`config.mk`:
```
export PLATFORM = ihp-sg13g2
export DESIGN_NAME = input_state_flat
export DESIGN_NICKNAME = d
export VERILOG_FILES = /design/src/rtl/input_state_if.sv /design/src/rtl/input_state.sv /design/src/flat_wrapper.sv
export SDC_FILE = /design/constraint.sdc
export NUM_CORES = 1
export LEC_CHECK = 0
export BUFFER_PORTS_ARGS = -buffer_cell sg13g2_buf_2
export CAP_MARGIN = 20
export CORE_MARGIN = 24
export CORE_UTILIZATION = 62
export DETAILED_ROUTE_END_ITERATION = 6
export PLACE_DENSITY = 0.86
export SLEW_MARGIN = 0
export SYNTH_ARGS = -nofsm -noshare
export SYNTH_HDL_FRONTEND = slang
export SYNTH_SLANG_ARGS = --single-unit
```
`constraint.sdc`:
```
create_clock -name clk -period 4.1 [get_ports clk]
set_input_delay 0.41 -clock clk [delete_from_list [all_inputs] [get_ports clk]]
set_output_delay 0.41 -clock clk [all_outputs]
set_load 0.005 [all_outputs]
```
`src/rtl/input_state_if.sv`:
```
// Player-input bus between the game FSM (master) and the input_state block (slave).
// Carries the start request, raw buttons, expected sequence and the result/feedback outputs.
interface input_state_if;
    logic        en_input;
    logic [3:0]  btn_raw;
    logic [31:0] seq_in_input;
    logic [3:0]  round_ctr;
    logic [1:0]  colour_bus;
    logic        colour_oe;
    logic [3:0]  input_pos;
    logic        complete_input;
    logic        result_pass;
    logic        result_timeout;

    modport master (
        output en_input, btn_raw, seq_in_input, round_ctr,
        input  colour_bus, colour_oe, input_pos, complete_input, result_pass, result_timeout
    );

    modport slave (
        input  en_input, btn_raw, seq_in_input, round_ctr,
        output colour_bus, colour_oe, input_pos, complete_input, result_pass, result_timeout
    );
endinterface

```
`src/rtl/input_state.sv`:
```
// Player-side input block: synchronises and debounces four buttons, checks each
// accepted press against the stored colour sequence and reports pass/fail/timeout.
module input_state #(
    parameter int DEBOUNCE_CYCLES = 50_000,
    parameter int TIMEOUT_CYCLES  = 50_000_000
) (
    input  logic         clk,
    input  logic         rst_n_input,
    input_state_if.slave bus
);

    localparam int DB_W = $clog2(DEBOUNCE_CYCLES + 1);
    localparam int TO_W = $clog2(TIMEOUT_CYCLES + 1);

    typedef enum logic [2:0] {
        IDLE,
        ARM,
        WAIT_PRESS,
        WAIT_RELEASE,
        DONE
    } state_t;

    logic [3:0]      btn_meta;
    logic [3:0]      btn_sync;
    logic [3:0]      btn_sync_prev;
    logic [3:0]      btn_stable;
    logic [DB_W-1:0] db_cnt;
    logic [DB_W-1:0] db_base;

    state_t          state_q, state_d;
    logic [3:0]      pos_q, pos_d;
    logic [TO_W-1:0] tmo_q, tmo_d;
    logic            mismatch_q, mismatch_d;
    logic [1:0]      colour_q, colour_d;
    logic            oe_q, oe_d;
    logic            pass_q, pass_d;
    logic            timeout_q, timeout_d;
    logic            complete_q, complete_d;

    logic            press_valid;
    logic [1:0]      press_colour;
    logic [1:0]      expected_colour;

    // A change in btn_sync restarts the count, so the cycle it changes is the first stable one.
    always_comb begin
        db_base = (btn_sync != btn_sync_prev) ? '0 : db_cnt;
    end

    always_ff @(posedge clk or negedge rst_n_input) begin
        if (!rst_n_input) begin
            btn_meta      <= '0;
            btn_sync      <= '0;
            btn_sync_prev <= '0;
            btn_stable    <= '0;
            db_cnt        <= '0;
        end else begin
            btn_meta      <= bus.btn_raw;
            btn_sync      <= btn_meta;
            btn_sync_prev <= btn_sync;
            if (btn_sync == btn_stable) begin
                db_cnt <= '0;
            end else if (db_base == DB_W'(DEBOUNCE_CYCLES - 1)) begin
                btn_stable <= btn_sync;
                db_cnt     <= '0;
            end else begin
                db_cnt <= db_base + 1'b1;
            end
        end
    end

    always_comb begin
        press_valid  = (btn_stable != 4'd0) && ((btn_stable & (btn_stable - 4'd1)) == 4'd0);
        press_colour = 2'd0;
        case (btn_stable)
            4'b0010: press_colour = 2'd1;
            4'b0100: press_colour = 2'd2;
            4'b1000: press_colour = 2'd3;
            default: press_colour = 2'd0;
        endcase
        expected_colour = bus.seq_in_input[{pos_q, 1'b0} +: 2];
    end

    always_ff @(posedge clk or negedge rst_n_input) begin
        if (!rst_n_input) begin
            state_q    <= IDLE;
            pos_q      <= '0;
            tmo_q      <= '0;
            mismatch_q <= 1'b0;
            colour_q   <= '0;
            oe_q       <= 1'b0;
            pass_q     <= 1'b0;
            timeout_q  <= 1'b0;
            complete_q <= 1'b0;
        end else begin
            state_q    <= state_d;
            pos_q      <= pos_d;
            tmo_q      <= tmo_d;
            mismatch_q <= mismatch_d;
            colour_q   <= colour_d;
            oe_q       <= oe_d;
            pass_q     <= pass_d;
            timeout_q  <= timeout_d;
            complete_q <= complete_d;
        end
    end

    always_comb begin
        state_d    = state_q;
        pos_d      = pos_q;
        tmo_d      = tmo_q;
        mismatch_d = mismatch_q;
        colour_d   = colour_q;
        oe_d       = oe_q;
        pass_d     = pass_q;
        timeout_d  = timeout_q;
        complete_d = 1'b0;

        case (state_q)
            IDLE: begin
                if (bus.en_input) begin
                    state_d    = ARM;
                    pos_d      = '0;
                    pass_d     = 1'b0;
                    timeout_d  = 1'b0;
                    mismatch_d = 1'b0;
                end
            end
            ARM: begin
                tmo_d = '0;
                if (btn_stable == 4'd0) begin
                    state_d = WAIT_PRESS;
                end
            end
            WAIT_PRESS: begin
                // A press arriving on the final timeout cycle still counts.
                if (press_valid) begin
                    colour_d = press_colour;
                    oe_d     = 1'b1;
                    state_d  = WAIT_RELEASE;
                    if (press_colour != expected_colour) begin
                        mismatch_d = 1'b1;
                    end
                end else if (tmo_q == TO_W'(TIMEOUT_CYCLES - 1)) begin
                    timeout_d  = 1'b1;
                    pass_d     = 1'b0;
                    complete_d = 1'b1;
                    state_d    = DONE;
                end else begin
                    tmo_d = tmo_q + 1'b1;
                end
            end
            WAIT_RELEASE: begin
                if (btn_stable == 4'd0) begin
                    oe_d = 1'b0;
                    if (mismatch_q) begin
                        pass_d     = 1'b0;
                        complete_d = 1'b1;
                        state_d    = DONE;
                    end else if (pos_q == bus.round_ctr) begin
                        pass_d     = 1'b1;
                        complete_d = 1'b1;
                        state_d    = DONE;
                    end else begin
                        pos_d   = pos_q + 4'd1;
                        tmo_d   = '0;
                        state_d = WAIT_PRESS;
                    end
                end
            end
            DONE: begin
                if (!bus.en_input) begin
                    state_d = IDLE;
                end
            end
            default: begin
                state_d = IDLE;
            end
        endcase
    end

    assign bus.colour_bus     = colour_q;
    assign bus.colour_oe      = oe_q;
    assign bus.input_pos      = pos_q;
    assign bus.complete_input = complete_q;
    assign bus.result_pass    = pass_q;
    assign bus.result_timeout = timeout_q;

endmodule

```
`src/flat_wrapper.sv`:
```
// flat-port wrapper written by rule: the top's interface ports become plain ports
module input_state_flat 
#(
    parameter int DEBOUNCE_CYCLES = 50_000,
    parameter int TIMEOUT_CYCLES  = 50_000_000
)
  (clk, rst_n_input, bus_en_input, bus_btn_raw, bus_seq_in_input, bus_round_ctr, bus_colour_bus, bus_colour_oe, bus_input_pos, bus_complete_input, bus_result_pass, bus_result_timeout);
  input_state_if bus_i ();
  input  logic clk;
  input  logic rst_n_input;
  input wire logic [$bits(bus_i.en_input)-1:0] bus_en_input;
  input wire logic [$bits(bus_i.btn_raw)-1:0] bus_btn_raw;
  input wire logic [$bits(bus_i.seq_in_input)-1:0] bus_seq_in_input;
  input wire logic [$bits(bus_i.round_ctr)-1:0] bus_round_ctr;
  output wire logic [$bits(bus_i.colour_bus)-1:0] bus_colour_bus;
  output wire logic [$bits(bus_i.colour_oe)-1:0] bus_colour_oe;
  output wire logic [$bits(bus_i.input_pos)-1:0] bus_input_pos;
  output wire logic [$bits(bus_i.complete_input)-1:0] bus_complete_input;
  output wire logic [$bits(bus_i.result_pass)-1:0] bus_result_pass;
  output wire logic [$bits(bus_i.result_timeout)-1:0] bus_result_timeout;
  assign bus_i.en_input = bus_en_input;
  assign bus_i.btn_raw = bus_btn_raw;
  assign bus_i.seq_in_input = bus_seq_in_input;
  assign bus_i.round_ctr = bus_round_ctr;
  assign bus_colour_bus = bus_i.colour_bus;
  assign bus_colour_oe = bus_i.colour_oe;
  assign bus_input_pos = bus_i.input_pos;
  assign bus_complete_input = bus_i.complete_input;
  assign bus_result_pass = bus_i.result_pass;
  assign bus_result_timeout = bus_i.result_timeout;
  input_state #(.DEBOUNCE_CYCLES(DEBOUNCE_CYCLES), .TIMEOUT_CYCLES(TIMEOUT_CYCLES)) u_core (.clk(clk), .rst_n_input(rst_n_input), .bus(bus_i));
endmodule
```
# ---- After elaboration in Yosys (flattened, before gate mapping)
# Index checks and enable logic that the tools add are counted.
# Widths: inputs -> output; s select.
dict set report word_totals {
  register_bits 72
  latch_bits 0
  mem_bits_rw 0
  rom_bits 0
  input_bits 43
  out_inout_bits 10
  elab_cells 112
  memories 0
}
dict set report op_classes {
  n_addsub 4
  mul 0
  div_mod_pow 0
  order_cmp 0
  eq_ne 26
  shift 1
  n_mux 46
  n_bitwise 2
  reduce_logical 19
}
# operator count
set op_table {}
lappend op_table {{$mux 26} 5}
lappend op_table {{$pmux 26 s3} 1}
lappend op_table {{$mux 16} 3}
lappend op_table {{$shiftx 32x6->2} 1}
lappend op_table {{$add 26x1->26 const B} 1}
lappend op_table {{$eq 26x26->1 const B} 1}
lappend op_table {{$mux 3} 8}
lappend op_table {{$mux 1} 17}
lappend op_table {{$add 16x1->16 const B} 1}
lappend op_table {{$eq 16x16->1 const B} 1}
lappend op_table {{$mux 4} 4}
lappend op_table {{$pmux 3 s5} 1}
lappend op_table {{$ne 2x2->1 const B} 6}
lappend op_table {{$reduce_and 6->1} 2}
lappend op_table {{$ne 2x1->1 const B} 5}
lappend op_table {{$reduce_and 5->1} 2}
lappend op_table {{$eq 4x4->1} 2}
lappend op_table {{$logic_not 4->1} 2}
lappend op_table {{$pmux 1 s2} 4}
lappend op_table {{$pmux 4 s2} 1}
lappend op_table {{$reduce_and 4->1} 2}
lappend op_table {{$eq 3x2->1 const B} 2}
lappend op_table {{$ne 3x1->1 const B} 2}
lappend op_table {{$pmux 2 s3} 1}
lappend op_table {{19 further kinds} 23}

# ---- Longest topological paths before layout
# Gate-level depths: netlist of run 1.
dict set report logic_depth {
  word_depth 6
  ltp_mapped 10
}

# ---- Least setup slack after synthesis of run 1
# Ideal clock, no wire load.
dict set report synth_timing {
  path_type {reg2reg}
  start {register u_core.btn_stable[2]}
  end {register u_core.pos_q[2] (netlist: u_core.bus.input_pos[2])}
  setup_time_ns 0.118
  arrival_time_ns 1.206
  required_time_ns 3.982
  slack_ns 2.776
  path_stages_with_launch 9
  path_buffers 2
  cell_sequence {dfrbpq_1 > buf_2 > nor4_1 > and2_1 > nand4_1 > a21o_1 > buf_1 > nor4_1 > nand2b_1}
}
dict set report synth_between {
  elab_chain_cells 3
}
# item line_no
set synth_lines {}
lappend synth_lines {{from (decl)} input_state.sv:26} ;# logic [3:0] btn_stable;
lappend synth_lines {{from (signal assigned)} input_state.sv:63} ;# btn_stable <= btn_sync;
lappend synth_lines {{$logic_not 4->1} input_state.sv:153} ;# if (btn_stable == 4'd0) begin
lappend synth_lines {{$ne 2x1->1 (no source line)} n/a}
lappend synth_lines {{$reduce_and 5->1 (no source line)} n/a}
lappend synth_lines {{to (signal assigned)} input_state.sv:96} ;# pos_q <= pos_d;
lappend synth_lines {{to (decl)} input_state.sv:31} ;# logic [3:0] pos_q, pos_d;
# Every way passes these cells.
# A chain may end at the register's enable or synchronous reset.

# ---- Worst setup path in the final report of run 1
dict set report layout_timing {
  start {register u_core.state_q[2]}
  end {register u_core.tmo_q[19]}
}
dict set report layout_between {
  elab_chain_cells 3
}
# item line_no
set layout_lines {}
lappend layout_lines {{from (decl)} input_state.sv:30} ;# state_t state_q, state_d;
lappend layout_lines {{from (signal assigned)} input_state.sv:95} ;# state_q <= state_d;
lappend layout_lines {{$eq 3x2->1 / $eq 3x1->1 (equally long branches)} input_state.sv:118} ;# case (state_q)
lappend layout_lines {{$ne 2x2->1 (no source line) (tied with other cells)} n/a}
lappend layout_lines {{$reduce_and 6->1 (no source line)} n/a}
lappend layout_lines {{to (signal assigned)} input_state.sv:97} ;# tmo_q <= tmo_d;
lappend layout_lines {{to (decl)} input_state.sv:32} ;# logic [TO_W-1:0] tmo_q, tmo_d;
# Several ways; a longest one is shown, not always the timed one.

==> results of run 1 <==
flip-flops by register name (all words and copies together) (netlist names):
name,count
u_core.mismatch_q,1
u_core.tmo_q,26
u_core.state_q,3
u_core.bus.result_timeout,1
u_core.bus.result_pass,1
u_core.btn_sync,4
u_core.btn_stable,4
u_core.btn_sync_prev,4
u_core.bus.colour_bus,2
u_core.bus.input_pos,4
u_core.bus.complete_input,1
u_core.bus.colour_oe,1
u_core.btn_meta,4
u_core.db_cnt,16
through the flow:
stage	cells	util	area (um^2)	worst slack [ns]	hold slack, ns
global route	528	0.7176	8312	1.779	0.1356
CTS	528	0.7176	8312	2.008	0.1497
floorplan	451	-	7490	2.776	0.1836
finish	528	0.7176	8312	1.947	0.1661
global placement	503	0.6800	7876	2.159	0.1840
detailed placement	503	0.6800	7876	2.023	0.1871
power by group through the flow:
stage / Combinational (mW) / Sequential [mW] / Clock (mW)
6_report: 0.0405 / 0.946 / 0.491
5_1_grt: 0.0440 / 0.946 / 0.531
4_1_cts: 0.0405 / 0.946 / 0.497
3_5_place_dp: 0.0398 / 0.955 / 0
3_3_place_gp: 0.0377 / 0.955 / 0
2_1_floorplan: 0.0130 / 0.955 / 0
final cells by class:
cell class                      count  area share
Timing Repair Buffer               83     0.08382
Multi-Input combinational cell    318      0.4198
Inverter                           30     0.01965
Sequential cell                    72      0.4244
Clock inverter                      8    0.005239
Clock buffer                       17     0.04715
kinds of logic after synthesis:
| logic type | synth area share |
|---|---|
| buffers and inverters | 0.06323 |
| flip-flops | 0.4710 |
| AO/OA/AOI/OAI | 0.1218 |
| AND/OR/NAND/NOR | 0.2248 |
| XOR/XNOR | 0.05621 |
| multiplexers | 0.06299 |
metal layers:
layer,vias to the layer above,wire [um]
Metal1,1806,-
Metal2,1662,7009
Metal3,139,6265
Metal4,0,691
Metal5,-,0
worst max-delay path by stage:
| stage | start | to | cells past startpoint |
|---|---|---|---|
| floorplan | u_core.btn_stable[2] | u_core.bus.input_pos[2] | 8 |
| global placement | u_core.state_q[2] | u_core.tmo_q[14] | 8 |
| detailed placement | u_core.state_q[2] | u_core.tmo_q[19] | 8 |
| CTS | u_core.state_q[2] | u_core.tmo_q[19] | 8 |
| global route | u_core.state_q[2] | u_core.tmo_q[19] | 8 |
| finish | u_core.state_q[2] | u_core.tmo_q[19] | 8 |
cell usage after synthesis (all sizes together), types with 5 or more instances:
master  instances
nor4           16
buf            31
dfrbpq         72
nor3           11
nand3          26
a22oi          17
nor2           41
a21oi          36
a21o            7
and4            5
mux4           10
xnor2           9
and2            9
nand2          26
nand2b         11
inv            30
mux2            5
nor2b           8
nand4          13
xor2           20
o21ai          29
and3            8
==> run metrics, run 1 <==
outcome=finished, violations left; failing checks=fanout limit; static power due to leakage=255.7 nW; Arr. time, crit path=around 2.4 ns; worst max-slew margin expressed relative to the limit=0.8264; Synth Cell Area=0.007490 mm^2; Chip Width=about 160 um; vias in the first global route=3506; kind of capture point of the worst setup path=register; register-to-register setup slack=1.95 ns; critical path peak fanout=8; classification of the worst-slack hold path=primary input to register; total via count after detailed routing=3607; routing layer with the top usage in global route=Metal2; sum of negative setup slack=0 ns; number of distinct library cells after synthesis=33; multi-input gate area in the final layout=between 0.003 and 0.004 mm^2; wire length reported by the detailed router=approximately 14000 um; global-route wire length before repair=22560 um; CORE AREA=0.01158 mm^2; number of diodes added for antenna fixing=0; CTS-repair resized insts=0; skew final=roughly 0.0077 ns; achievable frequency=0.4645 GHz; post-CTS setup repair buffer count=0; fraction of power consumed by combinational cells=0.027; post-synthesis to final-layout area growth=10.97%; global placement routability congestion=0.6032; post-DR wirelength/cell=26.45 um; layout cell share with drive strength beyond 1=0.1383; Metal4 Resource Use GR=0.002045; Post-DRT Antenna Nets=0; switching power as a share of total power=0.1455; largest stage delay on the critical path=0.32 ns; DIE AREA=roughly 0.025 mm^2; DRT iter0 DRCs=319; clock buffers created by TritonCTS=17; RSZ-0062 raised after global routing=no; Clock transition at path regs=roughly 0.030 ns; storage element area=0.003527 mm^2; type of the worst setup path=register to register; shortest period the worst path allows=2.153 ns; cell at the root of the clock tree=sg13g2_buf_4; count of clock tree sinks=72; HPWL after detailed placement=10630 um; global routing usage on Metal2=0.2068; max-fanout violation count=1; number of maximum-capacitance violations=0; library cell occupying the most area in the post-synthesis netlist=sg13g2_dfrbpq_1; detail-routed via count per cell=~6.8; power after layout=1.478 mW; GRT overflow=0; Taps Inserted=0; I/O pin total=53; maximum root-to-sink buffer count=2; Final Hold Vio Count=0; Top Family by Delay on Critical Path=simple AND/OR/NAND/NOR gates; setup violators final=0; most frequent standard cell in the layout excluding fill and tap cells=sg13g2_dfrbpq_1; most frequent cells in the layout=72 x sg13g2_dfrbpq_1, 52 x sg13g2_buf_2, 40 x sg13g2_nor2_1; worst skew pair latency=0.33 ns; CP Buf/Inv Count=2; endpoint of the worst register-to-register path=u_core.tmo_q[19]; P_sw=roughly 0.22 mW; launch instance of the worst register-to-register path=u_core.state_q[2]; sink of the worst hold path=u_core.btn_meta[0]; Yosys reg bits=72; Clock Power Share=0.332; total iterations of the first detailed-routing run=5; mean area per synthesized cell=16.61 um^2; GR Util Metal3=0.1221; number of nets in the layout=around 570; maximum vdd ir drop=~2.1 mV; Tightest Pin Transition=0.4352 ns; required time at the endpoint of the critical path=4.29 ns; Synth warnings=1; GRT Resource Usage Total=0.08022; quantity of I/O buffers inserted on ports=52; H-tree depth=4; antenna violations before repair=0; Power Density=177.8 mW/mm^2; DRC errors left=0; worst path cell trace=nand2b_1, nor2_1, nand4_1, nor2_1, buf_1, buf_1, nand4_1, a22oi_1; starting density of the core=0.6466; number of cells on the worst reg-to-reg path=8; Net Count, Synth=494; source of the worst hold timing path=bus_btn_raw[0]; Post-Syn Instances=451; number of fill cells=511; number of cells traversed by the worst hold path=1; portion of the post-synthesis area used by sequential elements=0.4710; TritonCTS clock tree=built; cell with the largest stage delay on the worst path=sg13g2_nand4_1; top flip-flop cell by instance count after synthesis=sg13g2_dfrbpq_1; cell-internal power=1.262 mW; critical path launch point type=register; Max Slew Vio Count=0; sequential cell fraction of total power=0.640; ranking of synthesized cells by area=sg13g2_dfrbpq_1 47%, sg13g2_mux4_1 5.1%, sg13g2_a21oi_1 4.2%; hold bufs inserted after CTS=0; Die Y-Extent=157.9 um; part of the cycle the worst path needs=0.5251; Row Count=28; maximum number of pins on one net before global-route repair=17; top-area cell type share of the netlist area=0.4710
Power figures use the tool's default switching activity.
==> run 2, diff against run 1 <==
--- a/config.mk
+++ b/config.mk
@@ -8,9 +8,9 @@
 export BUFFER_PORTS_ARGS = -buffer_cell sg13g2_buf_2
 export CAP_MARGIN = 20
 export CORE_MARGIN = 24
-export CORE_UTILIZATION = 62
+export CORE_UTILIZATION = 59
 export DETAILED_ROUTE_END_ITERATION = 6
-export PLACE_DENSITY = 0.86
+export PLACE_DENSITY = 0.82
 export SLEW_MARGIN = 0
 export SYNTH_ARGS = -nofsm -noshare
 export SYNTH_HDL_FRONTEND = slang
==> constraint.sdc (replaced) <==
create_clock -name clk -period 2.12 [get_ports clk]
set_input_delay 0.212 -clock clk [delete_from_list [all_inputs] [get_ports clk]]
set_output_delay 0.212 -clock clk [all_outputs]
set_load 0.005 [all_outputs]
==> run 2 against run 1 <==
Against the previous run: the run still ends with fanout limit unresolved; worst hold slack worse by 0.086 ns; sequential power increased by 93%; critical path depth shrank 1; clock-buffer cell count stayed put; routed wire length fell by 0.34%; first-iteration DRC count shrank 9.1%; critical endpoint is now u_core.tmo_q[23]; largest cell class unchanged.
==> run metrics, run 2 (synthesis results as in run 1) <==
setup violators final=0 (unchanged); flip-flop count of the largest register, all copies and words added=26 (unchanged); skew final=0.005181 ns (-0.002559 ns); fraction of power consumed by combinational cells=0.029 (+0.002); TritonCTS clock tree=built; number of maximum-capacitance violations=0 (unchanged); design area=0.008406 mm^2 (+1.1%); Clock Power Share=0.331 (about the same); Metal2 wire length=6875 um (-1.9%); sum of negative setup slack=0 ns (unchanged); P_sw=0.4134 mW (+92%); DIE AREA=0.02581 mm^2 (+3.5%); Critical path origin=u_core.btn_stable[2]; kind of capture point of the worst setup path=register; total via count after detailed routing=3597 (-0.28%); H-tree depth=4 (unchanged); Die Y-Extent=160.7 um (+1.7%); maximum number of pins on one net before global-route repair=17 (unchanged); dpl ws=0.3841 ns (-1.639 ns); static power due to leakage=296.1 nW (+16%); count of clock tree sinks=72 (unchanged); type of the worst setup path=register to register; worst max-slew margin expressed relative to the limit=0.8288 (+0.002348); Clock transition at path regs=0.03 ns (about the same); RSZ-0062 raised after global routing=no; total iterations of the first detailed-routing run=4 (-1); final worst slack=0.3175 ns (-1.630 ns); Metal3 routed WL=6387 um (+1.9%); DRT iter0 DRCs=290 (-9.1%); end point of the critical path=u_core.tmo_q[23]; DRC errors left=0 (unchanged); top layer used by detailed routing=Metal4; post-synthesis to final-layout area growth=12.23%; required time at the endpoint of the critical path=2.31 ns (-1.98 ns); most frequent standard cell in the layout excluding fill and tap cells=sg13g2_dfrbpq_1; GRT overflow=0 (unchanged); most frequent cells in the layout=72 x sg13g2_dfrbpq_1, 52 x sg13g2_buf_2, 40 x sg13g2_nor2_1; power after layout=2.860 mW (+94%); layout cell share with drive strength beyond 1=0.1362 (-0.002064); post-CTS setup repair buffer count=0 (unchanged); cell with the largest stage delay on the worst path=sg13g2_nand4_1; post-DR wirelength/cell=25.97 um (-1.8%); largest registers=u_core.tmo_q x26, u_core.db_cnt x16; classification of the worst-slack hold path=primary input to asynchronous set/reset pin; Worst path most repeated cell=sg13g2_nand4_1; Max Slew Vio Count=0 (unchanged); largest stage delay on the critical path=0.32 ns (about the same); Tightest Pin Transition=0.4293 ns (-0.005887 ns); Chip Width=160.7 um (+1.7%); wire length reported by the detailed router=13920 um (-0.34%); starting density of the core=0.6083 (-0.03831); Row Count=29 (+3.6%); quantity of I/O buffers inserted on ports=52 (unchanged); I/O pin total=53 (unchanged); detail-routed via count per cell=6.711 (-1.8%); CORE AREA=0.01231 mm^2 (+6.3%); critical path peak fanout=8 (unchanged); worst hold slack=0.07964 ns (-0.08648 ns); vias in the first global route=3570 (+1.8%); final non-filler cell total=536 (+1.5%); worst path cell trace=nor2b_1, o21ai_1, nand4_1, nor2_1, buf_1, nand4_1, a22oi_1; Taps Inserted=0 (unchanged); number of diodes added for antenna fixing=0 (unchanged); switching power as a share of total power=0.1445 (-0.0009642); global placement routability congestion=0.6045 (+0.22%); Post-DRT Antenna Nets=0 (unchanged); number of cells on the worst reg-to-reg path=7 (-1); max-fanout violation count=1 (unchanged); post-layout utilization of the core=0.6827 (-0.03485); cell-internal power=2.447 mW (+94%); WP depth=7 (-1); outcome=finished, violations left; CP Buf/Inv Count=1 (-1); instance count after placement with tap cells included=507 (+0.80%); global-route wire length before repair=22380 um (-0.80%); clock buffers created by TritonCTS=17 (unchanged); antenna violations before repair=0 (unchanged); critical path launch point type=register; Top Family by Delay on Critical Path=simple AND/OR/NAND/NOR gates; Power Density=340.3 mW/mm^2 (+91%); register-to-register setup slack=0.32 ns (-1.63 ns); cell at the root of the clock tree=sg13g2_buf_4; Final Hold Vio Count=0 (unchanged); endpoint of the worst register-to-register path=u_core.tmo_q[23]; number of nets in the layout=573 (+1.4%); Metal4 wire length=657 um (-4.9%); HPWL after detailed placement=10630 um (about the same); Arr. time, crit path=2.00 ns (-0.35 ns); sequential cell fraction of total power=0.640 (about the same); GRT Resource Usage Total=0.07472 (-0.005493); achievable frequency=0.5548 GHz (+19%); launch instance of the worst register-to-register path=u_core.btn_stable[2]; part of the cycle the worst path needs=0.8502 (+0.3251); failing checks=fanout limit; shortest period the worst path allows=1.802 ns (-0.3503 ns); post-detailed-placement cell area=0.007905 mm^2 (+0.37%); maximum vdd ir drop=1.984 mV (-3.6%); worst skew pair latency=0.34 ns (about the same); maximum root-to-sink buffer count=2 (unchanged); Reg with most FFs=u_core.tmo_q
## run 2: power by group through the flow
stage          clock network, mW  registers [mW]  logic (mW)
6_report                   0.946            1.83      0.0839
5_1_grt                     1.02            1.83      0.0911
4_1_cts                    0.960            1.83      0.0832
3_5_place_dp                   0            1.85      0.0783
3_3_place_gp                   0            1.85      0.0744
2_1_floorplan                  0            1.85      0.0251
## run 2: metal layers
layer | vias up | GRT usage
Metal5 | - | 0
Metal2 | 1644 | 0.1877
Metal3 | 130 | 0.1176
Metal1 | 1823 | -
Metal4 | 0 | 0.001567
## run 2: worst min-delay path by stage
stage                                end               start
6_report       u_core.bus.result_timeout         rst_n_input
5_1_grt        u_core.bus.result_timeout         rst_n_input
4_1_cts        u_core.bus.result_timeout         rst_n_input
3_5_place_dp          u_core.btn_sync[3]  u_core.btn_meta[3]
3_3_place_gp          u_core.btn_sync[1]  u_core.btn_meta[1]
2_1_floorplan         u_core.btn_sync[0]  u_core.btn_meta[0]
## run 2: final cells by class
class	instances	area [um^2]
clock inverters	8	43.55
repair buffers	91	791.1
multi-input cells	318	3489
clock buffers	17	391.9
inverters	30	163.3
fillers	572	3906
flip-flops and latches	72	3527
## run 2: repair_timing
| item | 4_1_cts | 5_1_grt |
|---|---|---|
| resized for setup | 0 | 0 |
| endpoints found under the setup margin | 0 | 0 |
| endpoints found under the hold margin | 4 | 0 |
| hold buffers | 4 | 0 |
## run 2: worst reg2reg max path, stage delays in order (launching register included)
cell,delay [ns]
sg13g2_dfrbpq_1,0.21
sg13g2_nor2b_1,0.10
sg13g2_o21ai_1,0.21
sg13g2_nand4_1,0.32
sg13g2_nor2_1,0.29
sg13g2_buf_1,0.24
sg13g2_nand4_1,0.17
sg13g2_a22oi_1,0.13
==> run 3, diff against run 2 <==
--- a/config.mk
+++ b/config.mk
@@ -7,6 +7,7 @@
 export LEC_CHECK = 0
 export BUFFER_PORTS_ARGS = -buffer_cell sg13g2_buf_2
 export CAP_MARGIN = 20
+export CORE_ASPECT_RATIO = 1.5
 export CORE_MARGIN = 24
 export CORE_UTILIZATION = 59
 export DETAILED_ROUTE_END_ITERATION = 6
==> run 3 against run 2 <==
Against the previous run: the run still ends with fanout limit unresolved; total power increased by 0.11%; die area increased by 0.87%; clock-buffer cell count unchanged; combinational power decreased by 1%; critical path depth unchanged; fmax increased by 4.2%; via count decreased by 0.47%; clock power increased by 0.4%; cell count decreased by 0.37%; core utilization increased by 0.91 points; largest power group unchanged; highest routed layer unchanged.
==> run metrics, run 3 (synthesis results as in run 1) <==
number of nets in the layout=571 (-0.35%); maximum vdd ir drop=4.610 mV (+130%); Tightest Pin Transition=0.4110 ns (-0.01834 ns); part of the cycle the worst path needs=0.8156 (-0.03458); CTS-repair resized insts=0 (unchanged); required time at the endpoint of the critical path=2.32 ns (about the same); design area=0.008392 mm^2 (-0.17%); HPWL after detailed placement=10880 um (+2.3%); worst skew pair latency=0.33 ns (about the same); shortest period the worst path allows=1.729 ns (-0.07331 ns); Worst path most repeated cell=sg13g2_nand4_1; register-to-register setup slack=0.39 ns (+0.07 ns); type of the worst setup path=register to register; max-fanout violation count=1 (unchanged); maximum root-to-sink buffer count=2 (unchanged); number of diodes added for antenna fixing=0 (unchanged); post-synthesis to final-layout area growth=12.04%; Metal2 wire length=7303 um (+6.2%); number of fill cells=543 (-5.1%); cell with the largest stage delay on the worst path=sg13g2_nand4_1; Metal3 routed WL=5802 um (-9.2%); post-detailed-placement cell area=0.007891 mm^2 (-0.18%); critical path peak fanout=8 (unchanged); Reg with most FFs=u_core.tmo_q; endpoint of the worst register-to-register path=u_core.tmo_q[22]; post-DR wirelength/cell=26.10 um (+0.52%); flip-flop count of the largest register, all copies and words added=26 (unchanged); static power due to leakage=288.4 nW (-2.6%); launch instance of the worst register-to-register path=u_core.tmo_q[0]; sum of negative setup slack=0 ns (unchanged); Chip Width=140.0 um (-13%); GRT Resource Usage Total=0.07867 (+0.003941); global placement routability congestion=0.5885 (-2.6%); vias in the first global route=3604 (+0.95%); Arr. time, crit path=1.92 ns (-0.08 ns); total via count after detailed routing=3580 (-0.47%); most frequent cells in the layout=72 x sg13g2_dfrbpq_1, 52 x sg13g2_buf_2, 40 x sg13g2_nor2_1; starting density of the core=0.6175 (+0.009191); Power Density=341.2 mW/mm^2 (+0.29%); largest registers=u_core.tmo_q x26, u_core.db_cnt x16; Clock transition at path regs=0.03 ns (about the same); worst max-slew margin expressed relative to the limit=0.8361 (+0.007312); DRC errors left=0 (unchanged); H-tree depth=4 (unchanged); layout cell share with drive strength beyond 1=0.1367 (+0.0005101); critical path launch point type=register; count of clock tree sinks=72 (unchanged); GRT overflow=0 (unchanged); Metal4 wire length=834 um (+27%); detail-routed via count per cell=6.704 (about the same); failing checks=fanout limit; largest stage delay on the critical path=0.27 ns (-0.05 ns); Die Y-Extent=186.0 um (+16%); maximum number of pins on one net before global-route repair=17 (unchanged); worst path cell trace=nand4_1, nor4_2, nand4_1, a21oi_2, nor2_2, buf_1, a22oi_1; total iterations of the first detailed-routing run=4 (unchanged); number of maximum-capacitance violations=0 (unchanged); DRT iter0 DRCs=251 (-13%); Taps Inserted=0 (unchanged); DIE AREA=0.02604 mm^2 (+0.87%); quantity of I/O buffers inserted on ports=52 (unchanged); RSZ-0062 raised after global routing=no; Top Family by Delay on Critical Path=simple AND/OR/NAND/NOR gates; clock buffers created by TritonCTS=17 (unchanged); achievable frequency=0.5783 GHz (+4.2%); most frequent standard cell in the layout excluding fill and tap cells=sg13g2_dfrbpq_1; Final Hold Vio Count=0 (unchanged); cell at the root of the clock tree=sg13g2_buf_4; TritonCTS clock tree=built; Row Count=35 (+21%); setup violators final=0 (unchanged); outcome=finished, violations left; classification of the worst-slack hold path=primary input to asynchronous set/reset pin; skew final=0.006109 ns (+0.0009284 ns); CORE AREA=0.01213 mm^2 (-1.5%); global-route wire length before repair=23050 um (+3.0%); Post-DRT Antenna Nets=0 (unchanged); Max Slew Vio Count=0 (unchanged); I/O pin total=53 (unchanged); wire length reported by the detailed router=13940 um (+0.14%); antenna violations before repair=0 (unchanged); number of cells on the worst reg-to-reg path=7 (unchanged); kind of capture point of the worst setup path=register; CP Buf/Inv Count=1 (unchanged)
==> run 3: cell count changes in the layout (fill, tap and decap cells not counted), sizes merged <==
| cell | before | now |
|---|---|---|
| buf | 104 | 102 |
==> run 3: per-layer routing <==
metal / track usage / share of wire / vias to the layer above
Metal1: - / - / 1822
Metal2: 0.2160 / 0.52 / 1625
Metal3: 0.1106 / 0.42 / 133
Metal4: 0.001441 / 0.060 / 0
Metal5: 0 / 0 / -
==> run 3: worst max path at each step <==
stage	from	end	slack, ns	cells after the start
floorplan	u_core.btn_stable[2]	u_core.bus.input_pos[2]	0.80	8
global placement	u_core.tmo_q[0]	u_core.tmo_q[11]	0.52	7
detailed placement	u_core.tmo_q[0]	u_core.tmo_q[11]	0.43	7
CTS	u_core.tmo_q[0]	u_core.tmo_q[11]	0.44	7
global route	u_core.tmo_q[0]	u_core.tmo_q[19]	0.25	7
finish	u_core.tmo_q[0]	u_core.tmo_q[22]	0.39	7
==> run 3: repair_timing <==
item | in CTS | in global routing
setup buffers | 0 | 0
hold endpoints to repair | 4 | 0
setup endpoints to repair | 0 | 0
hold buffers | 4 | 0
==> run 3: power breakdown <==
part / internal, mW / switching, mW
Combinational: 0.0433 / 0.0395
Clock: 0.579 / 0.371
Sequential: 1.82 / 0.00694
Total: 2.45 / 0.418
==> run 3: cell type report <==
cell class | count | area, um^2 | area share
Inverter | 30 | 163.3 | 0.01946
Timing Repair Buffer | 89 | 776.6 | 0.09254
Sequential cell | 72 | 3527 | 0.4203
Clock inverter | 8 | 43.55 | 0.005189
Clock buffer | 17 | 391.9 | 0.04670
Multi-Input combinational cell | 318 | 3489 | 0.4158
==> run 3: stage by stage <==
| step | setup slack [ns] | utilization | instances | hold slack [ns] | power, mW |
|---|---|---|---|---|---|
| finish | 0.3908 | 0.6918 | 534 | 0.1049 | 2.864 |
| floorplan | 0.7963 | - | 451 | 0.1836 | 1.872 |
| global route | 0.2462 | 0.6918 | 534 | 0.07493 | 2.945 |
| global placement | 0.5215 | 0.6506 | 505 | 0.1852 | 1.922 |
| CTS | 0.4392 | 0.6918 | 534 | 0.09141 | 2.880 |
| detailed placement | 0.4347 | 0.6506 | 505 | 0.1871 | 1.926 |
